[config.mk]
export PLATFORM = ihp-sg13g2
export DESIGN_NAME = pc_seq
export DESIGN_NICKNAME = d
export VERILOG_FILES = /design/src/rtl/pc_seq_pkg.sv /design/src/rtl/pc_ras.sv /design/src/rtl/pc_seq.sv
export SDC_FILE = /design/constraint.sdc
export NUM_CORES = 1
export LEC_CHECK = 0
export ABC_CLOCK_PERIOD_IN_PS = 5500
export BUFFER_PORTS_ARGS = -buffer_cell sg13g2_buf_2
export CAP_MARGIN = 20
export CORE_ASPECT_RATIO = 0.75
export CORE_MARGIN = 17
export CORE_UTILIZATION = 35
export CTS_CLUSTER_DIAMETER = 80
export DETAILED_ROUTE_END_ITERATION = 6
export GPL_TIMING_DRIVEN = 0
export HOLD_SLACK_MARGIN = 0.15
export SKIP_CTS_REPAIR_TIMING = 1
export SLEW_MARGIN = 10
export SYNTH_ARGS = -nofsm -noshare
export SYNTH_HDL_FRONTEND = slang
export SYNTH_SLANG_ARGS = --single-unit
[constraint.sdc]
create_clock -name clk -period 5.5 [get_ports clk]
set_input_delay 0.55 -clock clk [delete_from_list [all_inputs] [get_ports clk]]
set_output_delay 0.55 -clock clk [all_outputs]
set_load 0.1 [all_outputs]
[src/rtl/pc_seq_pkg.sv]
// pc_seq_pkg: FSM state codes, instruction field widths, default vectors and branch decision shared by pc_seq
package pc_seq_pkg;
  typedef enum logic [1:0] {ST_BOOT, ST_RUN, ST_HALT} state_t;
  localparam int IMM_W = 16;
  localparam int TGT_W = 26;
  localparam logic [31:0] DEF_RESET_VEC = 32'h0000_0000;
  localparam logic [31:0] DEF_TRAP_VEC = 32'h0000_0080;
  function automatic logic branch_taken(input logic beq, input logic bne, input logic zero);
    return (beq & zero) | (bne & ~zero);
  endfunction
endpackage

[src/rtl/pc_ras.sv]
// pc_ras: circular return-address stack; a push when full overwrites the oldest entry
module pc_ras #(
  parameter int W = 32,
  parameter int DEPTH = 4
) (
  input  logic         clk,
  input  logic         reset,
  input  logic         push,
  input  logic         pop,
  input  logic [W-1:0] din,
  output logic [W-1:0] top,
  output logic         full,
  output logic         empty
);
  localparam int PW = $clog2(DEPTH);
  logic [W-1:0] mem [DEPTH];
  logic [PW-1:0] ptr;
  logic [PW:0] cnt;
  assign top = mem[ptr - 1'b1];
  assign full = cnt == (PW+1)'(DEPTH);
  assign empty = cnt == '0;
  always_ff @(posedge clk)
    if (push) mem[ptr] <= din;
  always_ff @(posedge clk) begin
    if (reset) begin
      ptr <= '0;
      cnt <= '0;
    end else if (push) begin
      ptr <= ptr + 1'b1;
      cnt <= full ? cnt : cnt + 1'b1;
    end else if (pop && !empty) begin
      ptr <= ptr - 1'b1;
      cnt <= cnt - 1'b1;
    end
  end
endmodule

[src/rtl/pc_seq.sv]
// pc_seq: program-counter sequencer with BOOT/RUN/HALT FSM, branch/jump/jr targets and misaligned trap.
// Define PC_RAS_EN to add the pc_ras return-address stack (jal pushes, ret pops).
module pc_seq
  import pc_seq_pkg::*;
#(
  parameter int ADDR_W = 32,
  parameter logic [ADDR_W-1:0] RESET_VEC = ADDR_W'(DEF_RESET_VEC),
  parameter logic [ADDR_W-1:0] TRAP_VEC = ADDR_W'(DEF_TRAP_VEC),
  parameter int RAS_DEPTH = 4
) (
  input  logic              clk,
  input  logic              reset,
  input  logic [31:0]       instruction,
  input  logic              branch,
  input  logic              branch_ne,
  input  logic              zero,
  input  logic              jump,
  input  logic              jal,
  input  logic              jr,
  input  logic              ret,
  input  logic [ADDR_W-1:0] jr_addr,
  input  logic              stall,
  input  logic              halt,
  input  logic              resume,
  output logic [ADDR_W-1:0] addr,
  output logic [ADDR_W-1:0] pc_plus4,
  output logic              fetch_valid,
  output logic              trap,
  output logic              ras_full,
  output logic              ras_empty
);
  state_t state, state_n;
  logic [ADDR_W-1:0] br_tgt, jmp_tgt, ind_tgt, ret_src, addr_n;
  logic live, indirect, ret_under, bad, trap_n, unused;
  assign pc_plus4 = addr + ADDR_W'(4);
`ifdef PC_RAS_EN
  logic push, pop;
  assign push = live & jal & ~ret & ~jr;
  assign pop = live & ret & ~ras_empty;
  assign ret_under = ras_empty;
  assign unused = ^instruction[31:TGT_W];
  pc_ras #(.W(ADDR_W), .DEPTH(RAS_DEPTH)) u_ras (
    .clk(clk), .reset(reset), .push(push), .pop(pop), .din(pc_plus4),
    .top(ret_src), .full(ras_full), .empty(ras_empty)
  );
`else
  assign ret_src = jr_addr;
  assign ret_under = 1'b0;
  assign ras_full = 1'b0;
  assign ras_empty = 1'b1;
  assign unused = ^{instruction[31:TGT_W], RAS_DEPTH == 0};
`endif
  always_ff @(posedge clk)
    state <= reset ? ST_BOOT : state_n;
  always_comb
    state_n = state == ST_BOOT ? ST_RUN :
              state == ST_RUN ? (halt ? ST_HALT : ST_RUN) :
              (resume && !halt) ? ST_RUN : ST_HALT;
  always_comb
    fetch_valid = state == ST_RUN;
  // Jump keeps the top bits above the 28-bit word-addressed target field.
  always_comb begin
    br_tgt = pc_plus4 + {{(ADDR_W-IMM_W-2){instruction[IMM_W-1]}}, instruction[IMM_W-1:0], 2'b00};
    jmp_tgt = (pc_plus4 & ~ADDR_W'(28'hFFF_FFFF)) | ADDR_W'({instruction[TGT_W-1:0], 2'b00});
    live = (state == ST_RUN) & ~halt & ~stall;
    indirect = ret | jr;
    ind_tgt = ret ? ret_src : jr_addr;
    bad = indirect & ((ret & ret_under) | (ind_tgt[1:0] != 2'b00));
    trap_n = live & bad;
    addr_n = !live ? addr :
             bad ? TRAP_VEC :
             indirect ? ind_tgt :
             (jal | jump) ? jmp_tgt :
             branch_taken(branch, branch_ne, zero) ? br_tgt : pc_plus4;
  end
  always_ff @(posedge clk) begin
    if (reset) begin
      addr <= RESET_VEC;
      trap <= 1'b0;
    end else begin
      addr <= addr_n;
      trap <= trap_n;
    end
  end
endmodule

==> flow_summary.json, run 1 <==
{
  "fp.dieW_um": 219,
  "clock_latency_ns": 0.18,
  "drv_fanout": 0,
  "rsz0062_at_grt": "false",
  "coreArea_sq_um": 25100,
  "tritoncts": "done",
  "regArea_sq_um": 1620,
  "yosys.area.top_type": "dfrbpq_1",
  "crit_fanout": 8,
  "multi_input_area_sq_um": 6360,
  "yosysWarnings": 1,
  "critPathArrivalTime_ns": 2.97,
  "syn_area_per_cell_sq_um": 11.4,
  "synth_mux_area_share_pct": 5.35,
  "synth-simple-area-share_pct": 33.2,
  "pwr-share-comb_pct": 26.8,
  "cts_buffer_depth": 2,
  "setup_tns_ns": 0,
  "hpwlAfterDp_mm": 24.6,
  "drt_wl_total_mm": 29.5,
  "p_per_area_nw_per_um2": 68.5,
  "intPower_w": 0.000520,
  "synthFlopType": "dfrbpq_1",
  "maxCapViolCount": 0,
  "yosysSeqAreaShare_pct": 18.1,
  "ir_worst_vdd_mv": 1.70,
  "finalNetCount": 1083,
  "track_usage_pct": 10.3,
  "die_h_um": 173,
  "clock_skew_ns": 0.00657,
  "end_kind": "output pin",
  "antenna_cells": 0,
  "clock.fmax_mhz": 284,
  "drt_iter0_drc": 454,
  "hold_viol": 0,
  "cts_root_buf": "buf_8",
  "worst_pin_slew_ns": 0.453,
  "synth_comb_area_leader": "simple AND/OR/NAND/NOR gates",
  "switching_share_pct": 30.4,
  "core.rowCount": 36,
  "vias": 6355,
  "path_class": "register to output pin",
  "netlist_area_sq_um": 8960,
  "vias_per_cell": 6.28,
  "p_clk_share_pct": 28.6,
  "dr.pass1.iters": 5,
  "cp-start-kind": "register",
  "cts_buffers": 9,
  "fin_util_pct": 43.6,
  "seqPwrFrac_pct": 44.6,
  "grt_first_pass_wirelength_mm": 44.1,
  "p_switching_w": 0.000227,
  "gr-total-overflow": 0,
  "setup_viol": 0,
  "synthTopCellsByCount": "o21ai_1 (97), buf_1 (75), nand2_1 (73)",
  "tapCellCount": 0,
  "synthCells": 789,
  "fillerInstances": 1689,
  "synth.most_common_cell": "o21ai_1",
  "drv_slew": 0,
  "synth_top_area_share_pct": 18.1,
  "wl_per_cell_um": 29.1,
  "first_global_vias": 6467,
  "globalplace.congestion": 0.556,
  "ios": 144,
  "required_ns": 4.95,
  "hp-class": "register to register",
  "synthTopCellsByArea": "dfrbpq_1 (18%), o21ai_1 (9.8%), buf_1 (6.1%), nand2_1 (5.9%), nor2_1 (5.5%)",
  "path_clk_slew_ns": 0.03,
  "post-route-period-util_pct": 64.0,
  "drive_gt1_share_pct": 14.8,
  "holdWs_ns": 0.332,
  "synth_compound_area_share_pct": 25.8,
  "synth_xor_area_share_pct": 6.64,
  "slew_headroom_pct": 81.9,
  "antenna_left": 0,
  "drc": 0,
  "min_period_ns": 3.52,
  "grt_max_degree": 9,
  "initial_utilization_pct": 35.7,
  "synthToLayoutAreaGrowth_pct": 22.0,
  "antenna_found_initial": 0,
  "dp_slack_ns": 2.20,
  "port_buffers": 121,
  "die_area_sq_um": 37700,
  "p_leak_nw": 915,
  "outcome": "complete, no violations",
  "cts_htree_levels": 3,
  "timing.final.ws_setup_ns": 1.98,
  "cts_sinks": 33,
  "synthDistinctLibCells": 35,
  "ys_seq_elements": 33
}
[critical path, cell delays in order, from the launching register on]
cell	delay, ns
dfrbpq_1	0.20
buf_8	0.08
buf_1	0.15
nand4_1	0.18
buf_4	0.13
buf_1	0.18
nor4_2	0.28
nand4_1	0.28
nor3_2	0.25
and2_1	0.14
buf_2	0.09
and2_1	0.09
buf_2	0.09
nand3_1	0.14
xnor2_1	0.22
buf_2	0.28
[routing by layer]
metal	up-vias	wire, um	GRT usage, %	part of all wire [%]
Metal1	3191	-	-	-
Metal2	2944	12500	21.9	43
Metal3	209	15500	19.4	52
Metal4	11	1260	0.0363	4.3
Metal5	-	215	0.220	0.73
[power groups by stage]
stage	combinational, W	sequential [W]	clock [W]
after global routing	0.000216	0.000334	0.000228
after floorplan	0.000121	0.000350	0
after global placement	0.000187	0.000336	0
after CTS	0.000197	0.000333	0.000218
after detailed placement	0.000196	0.000337	0
final	0.000200	0.000334	0.000214
[sequential cells by signal, summed over array words and instances (netlist names)]
register / count
trap: 1
state: 2
addr: 30
[area by class of cell]
cell class	count	area share, %
clock inverter	7	0.349
inverter	44	2.19
timing repair buffer	170	13.3
sequential	33	14.8
buffer	90	6.69
clock buffer	9	1.94
multi-input combinational	620	58.2
tie	39	2.59
[path summary, 6_finish.rpt]
check	startpoint	to	slack, ns	cells after the start
setup reg to reg	addr[5]$_SDFFE_PP0P_	addr[25]$_SDFFE_PP0P_	2.19	22
hold / removal	state[1]$_SDFF_PP0_	state[1]$_SDFF_PP0_	0.33	2
setup / recovery	addr[5]$_SDFFE_PP0P_	pc_plus4[30]	1.98	15
hold reg to reg	state[1]$_SDFF_PP0_	state[1]$_SDFF_PP0_	0.33	2
[cell usage in the layout (no fill, tap or decap), drive strengths merged]
cell,count
or3,8
and3,8
nand2,73
nand3,33
mux2,18
dfrbpq,33
nor4,17
a21oi,47
a22oi,41
tielo,5
and4,6
or4,2
nand3b,7
nand4,11
inv,51
mux4,4
tiehi,34
o21ai,97
nor3,28
a221oi,26
nor2b,12
xnor2,28
and2,28
nand2b,18
nor2,68
a21o,14
xor2,13
or2,13
buf,269
[per-stage QoR]
step	std cells	area, sq um	power [W]
2_1_floorplan	826	9230	0.000470
3_3_place_gp	947	10300	0.000523
3_5_place_dp	996	10700	0.000533
4_1_cts	1012	10900	0.000748
5_1_grt	1012	10900	0.000778
6_report	1012	10900	0.000748
[cells by family (layout without fill, tap and decap cells)]
logic type | Yosys count | in the layout
buffers and inverters | 134 | 320
AO/OA/AOI/OAI | 225 | 225
multiplexers | 22 | 22
other | 2 | 39
XOR/XNOR | 41 | 41
flip-flops | 33 | 33
AND/OR/NAND/NOR | 332 | 332
Power figures use the tool's default switching activity.
==> run 2, diff against run 1 <==
ABC_CLOCK_PERIOD_IN_PS = 3100   (was 5500)
clock period = 3.1 ns   (was 5.5 ns; I/O delays follow)
==> flow_summary.json, run 2 (synthesis results as in run 1) <==
{
  "pwr-share-comb_pct": 26.8,
  "worst_pin_slew_ns": 0.454,
  "tapCellCount": 0,
  "grt_max_degree": 9,
  "drc": 0,
  "antenna_found_initial": 0,
  "hp-start": "state[1]$_SDFF_PP0_",
  "fin_cells": 1024,
  "p_switching_w": 0.000404,
  "drt_iter0_drc": 384,
  "path_class": "register to register",
  "drv_slew": 0,
  "largest_reg_flops": 30,
  "maxCapViolCount": 0,
  "vias": 6434,
  "setup_viol": 0,
  "ios": 144,
  "crit_fanout": 8,
  "first_global_vias": 6475,
  "cts_sinks": 33,
  "path_clk_slew_ns": 0.03,
  "hpwlAfterDp_mm": 24.4,
  "globalplace.congestion": 0.562,
  "synthToLayoutAreaGrowth_pct": 24.1,
  "port_buffers": 121,
  "clock_skew_ns": 0.00468,
  "clock.fmax_mhz": 335,
  "largest-register": "addr",
  "switching_share_pct": 30.4,
  "cts_htree_levels": 3,
  "hp-class": "register to register",
  "mostFrequentLayoutCells": "buf_2 (138), buf_1 (124), o21ai_1 (97)",
  "slew_headroom_pct": 81.9,
  "antenna_cells": 0,
  "top_regs": "addr (30), state (2), trap (1)",
  "end_kind": "register",
  "gr-total-overflow": 0,
  "die_h_um": 173,
  "critPathArrivalTime_ns": 3.04,
  "drv_fanout": 0,
  "startpoint": "addr[5]$_SDFFE_PP0P_",
  "fp.dieW_um": 219,
  "p_leak_nw": 902,
  "fin_total_pwr_w": 0.00133,
  "tritoncts": "done",
  "antenna_left": 0,
  "ir_worst_vdd_mv": 2.26,
  "vias_per_cell": 6.28,
  "p_per_area_nw_per_um2": 120,
  "post-route-period-util_pct": 96.2,
  "initial_utilization_pct": 35.7,
  "postLayoutCellArea_sq_um": 11100,
  "cp-start-kind": "register",
  "layout_commonest_cell": "buf_2",
  "placed_cells": 996,
  "maxUsedRoutingLayer": "Metal5",
  "cts_root_buf": "buf_8",
  "track_usage_pct": 10.4,
  "core.rowCount": 36,
  "required_ns": 3.15,
  "wl_metal3_mm": 15.7,
  "route.metal4.wl_mm": 1.46,
  "worstReg2RegStart": "addr[5]$_SDFFE_PP0P_",
  "drt_wl_total_mm": 29.8,
  "min_period_ns": 2.98,
  "seqPwrFrac_pct": 44.6,
  "cts_buffer_depth": 2,
  "clock_latency_ns": 0.18,
  "coreArea_sq_um": 25100,
  "p_clk_share_pct": 28.6,
  "grt_first_pass_wirelength_mm": 44.2,
  "die_area_sq_um": 37700,
  "dr.pass1.iters": 5,
  "drive_gt1_share_pct": 17.0,
  "wl_per_cell_um": 29.1,
  "finalNetCount": 1095,
  "outcome": "complete, no violations",
  "wl_metal2_mm": 12.5,
  "hold_viol": 0,
  "cts_buffers": 9,
  "dpl_cell_area_sq_um": 10700,
  "intPower_w": 0.000926
}
-- run 2: cell types whose count changed in the layout (fill, tap and decap cells not counted) --
| cell | previous run | this run |
|---|---|---|
| buf_2 | 130 | 138 |
| buf_8 | 11 | 15 |
| dfrbpq_1 | 33 | 22 |
| dfrbpq_2 | 0 | 11 |
| nand2_1 | 73 | 72 |
| nand2_2 | 0 | 1 |
-- run 2: cell type report --
class | instances | area, sq um
plain buffers | 90 | 778
clock buffers | 9 | 212
clock inverters | 7 | 38.1
fillers | 1692 | 14000
inverters | 44 | 240
multi-input cells | 620 | 6360
flip-flops and latches | 33 | 1640
tie cells | 39 | 283
repair buffers | 182 | 1570
-- run 2: critical path: stages (launching register included) --
cell,delay [ns]
dfrbpq_2,0.19
buf_8,0.07
buf_2,0.11
and4_1,0.17
buf_1,0.15
buf_4,0.16
buf_1,0.11
buf_1,0.19
a221oi_1,0.13
nor4_1,0.26
a221oi_1,0.13
a21oi_1,0.22
o21ai_1,0.15
a21o_1,0.13
nand3_1,0.05
buf_1,0.13
mux2_1,0.18
a22oi_1,0.09
o21ai_1,0.09
a22oi_1,0.09
nor2_1,0.04
-- run 2: per-stage QoR --
stage / worst slack [ns] / TNS [ns] / utilization [%] / hold slack [ns]
after CTS: -0.0694 / -0.160 / 43.8 / 0.334
after global placement: 0.286 / 0 / 41.4 / 0.324
final: 0.116 / 0 / 44.3 / 0.340
after global routing: -0.0279 / -0.0510 / 44.3 / 0.362
after floorplan: -0.0242 / -0.0242 / - / 0.302
after detailed placement: -0.0493 / -0.0507 / 42.8 / 0.327
-- run 2: power groups by stage --
| stage | Clock (W) | Sequential, W | Combinational [W] |
|---|---|---|---|
| 3_3_place_gp | 0 | 0.000599 | 0.000333 |
| 3_5_place_dp | 0 | 0.000599 | 0.000348 |
| 6_report | 0.000381 | 0.000593 | 0.000357 |
| 5_1_grt | 0.000406 | 0.000594 | 0.000386 |
| 2_1_floorplan | 0 | 0.000622 | 0.000215 |
| 4_1_cts | 0.000386 | 0.000593 | 0.000350 |
-- run 2: layer usage --
layer	vias to the layer above	global-route usage, %
Metal1	3217	-
Metal3	263	19.8
Metal4	16	0.121
Metal5	-	0
Metal2	2938	21.7
-- run 2: path summary, 6_finish.rpt --
path              slack, ns  cells past startpoint               endpoint
setup / recovery       0.12                     20  addr[16]$_SDFFE_PP0P_
hold reg to reg        0.34                      2    state[1]$_SDFF_PP0_
setup reg to reg       0.12                     20  addr[16]$_SDFFE_PP0P_
hold / removal         0.34                      2    state[1]$_SDFF_PP0_
==> run 3, diff against run 2 <==
REMOVE_ABC_BUFFERS = 1   (was default)
SYNTH_HIERARCHICAL = 1   (was default)
==> flow_summary.json, run 3 <==
{
  "outcome": "complete, no violations",
  "fp.dieW_um": 219,
  "syn_area_per_cell_sq_um": 11.4,
  "worst_pin_slew_ns": 0.377,
  "post-route-period-util_pct": 94.9,
  "regArea_sq_um": 1620,
  "slew_headroom_pct": 85.0,
  "timing.final.ws_setup_ns": 0.158,
  "cp-start-kind": "register",
  "mostFrequentLayoutCells": "buf_2 (138), o21ai_1 (97), buf_1 (83)",
  "clock_skew_ns": 0.00530,
  "finalNetCount": 1045,
  "largest-register": "addr",
  "largest_reg_flops": 30,
  "antenna_left": 0,
  "synth_top_area_share_pct": 18.1,
  "synth.most_common_cell": "o21ai_1",
  "synthTopCellsByCount": "o21ai_1 (97), buf_1 (75), nand2_1 (73)",
  "fillerInstances": 1673,
  "globalplace.congestion": 0.578,
  "setup_viol": 0,
  "drive_gt1_share_pct": 16.2,
  "coreArea_sq_um": 25100,
  "drc": 0,
  "synthCells": 789,
  "hp-class": "register to register",
  "yosysSeqAreaShare_pct": 18.1,
  "clock.fmax_mhz": 340,
  "netlist_area_sq_um": 8960,
  "gr-total-overflow": 0,
  "core.rowCount": 36,
  "rsz0062_at_grt": "true",
  "hold_viol": 0,
  "cts_sinks": 33,
  "track_usage_pct": 9.72,
  "yosys.area.top_type": "dfrbpq_1",
  "cts_htree_levels": 3,
  "yosysWarnings": 3,
  "drt_wl_total_mm": 27.8,
  "wl_metal3_mm": 14.2,
  "critPathArrivalTime_ns": 2.63,
  "dr.pass1.iters": 5,
  "vias": 6116,
  "wl_per_cell_um": 28.5,
  "p_per_area_nw_per_um2": 123,
  "cts_buffer_depth": 2,
  "layout_commonest_cell": "buf_2",
  "cts_buffers": 9,
  "maxCapViolCount": 0,
  "first_global_vias": 6215,
  "initial_utilization_pct": 35.7,
  "grt_first_pass_wirelength_mm": 41.8,
  "synthToLayoutAreaGrowth_pct": 18.7,
  "ir_worst_vdd_mv": 2.11,
  "holdWs_ns": 0.325,
  "multi_input_area_sq_um": 6370,
  "ios": 144,
  "required_ns": 2.79,
  "top_regs": "addr (30), state (2), trap (1)",
  "cts_root_buf": "buf_8",
  "postLayoutCellArea_sq_um": 10600,
  "port_buffers": 131,
  "drv_slew": 0,
  "fin_util_pct": 42.4,
  "vias_per_cell": 6.28,
  "path_class": "register to output pin",
  "min_period_ns": 2.94,
  "clock_latency_ns": 0.18,
  "dpl_cell_area_sq_um": 10300,
  "p_leak_nw": 932,
  "crit_fanout": 8,
  "end_kind": "output pin",
  "drt_iter0_drc": 388,
  "hpwlAfterDp_mm": 22.6,
  "ys_seq_elements": 33,
  "drv_fanout": 0,
  "antenna_found_initial": 0,
  "synthTopCellsByArea": "dfrbpq_1 (18%), o21ai_1 (9.8%), buf_1 (6.1%), nand2_1 (5.9%), nor2_1 (5.5%)",
  "die_area_sq_um": 37700,
  "synthFlopType": "dfrbpq_1",
  "synthDistinctLibCells": 35,
  "wl_metal2_mm": 12.6,
  "tapCellCount": 0,
  "dp_slack_ns": -0.180,
  "maxUsedRoutingLayer": "Metal4",
  "path_clk_slew_ns": 0.03,
  "antenna_cells": 0,
  "grt_max_degree": 9,
  "setup_tns_ns": 0,
  "route.metal4.wl_um": 984,
  "tritoncts": "done",
  "die_h_um": 173
}
[run 3: cell counts after synthesis]
No cell type changed its count.
[run 3: stage by stage]
stage | instances | total power, W
final | 974 | 0.00130
after global routing | 974 | 0.00136
after CTS | 962 | 0.00130
after detailed placement | 946 | 0.000934
after global placement | 867 | 0.000914
after floorplan | 736 | 0.000810
[run 3: metal layers]
metal | vias to the layer above | track usage (%)
Metal5 | - | 0
Metal4 | 0 | 0.193
Metal3 | 182 | 18.1
Metal2 | 2813 | 20.9
Metal1 | 3121 | -
[run 3: worst paths after layout]
path / cells past startpoint / from / to / slack (ns)
setup / recovery: 13 / addr[2]$_SDFFE_PP0P_ / pc_plus4[30] / 0.16
hold / removal: 1 / addr[12]$_SDFFE_PP0P_ / addr[12]$_SDFFE_PP0P_ / 0.32
setup reg to reg: 18 / addr[2]$_SDFFE_PP0P_ / addr[25]$_SDFFE_PP0P_ / 0.19
hold reg to reg: 1 / addr[12]$_SDFFE_PP0P_ / addr[12]$_SDFFE_PP0P_ / 0.32
[run 3: cell families (layout without fill, tap and decap cells)]
kind of cell | Yosys count | count (layout) | share of synthesized area, %
AND/OR/NAND/NOR | 332 | 332 | 33.2
buffers and inverters | 134 | 282 | 10.8
other | 2 | 39 | 0.162
AO/OA/AOI/OAI | 225 | 225 | 25.8
multiplexers | 22 | 22 | 5.35
XOR/XNOR | 41 | 41 | 6.64
flip-flops | 33 | 33 | 18.1
[run 3: area by class of cell]
type	count	area share, %
inverter	44	2.25
timing repair buffer	222	17.6
tie	39	2.66
multi-input combinational	620	59.9
clock inverter	7	0.358
sequential	33	15.2
clock buffer	9	2.00
[run 3: where the power goes]
part / internal [W] / switching [W]
registers: 0.000588 / 0.00000589
clock network: 0.000220 / 0.000148
logic: 0.000110 / 0.000232
total: 0.000918 / 0.000386
[run 3: critical path, stage by stage (launching register included)]
cell,delay (ns)
dfrbpq_1,0.18
buf_2,0.13
buf_2,0.15
nand4_1,0.21
buf_1,0.15
nor4_2,0.14
buf_2,0.15
nand4_1,0.25
nor3_2,0.21
and2_1,0.18
and2_1,0.15
nand3_1,0.14
xnor2_1,0.19
buf_4,0.23
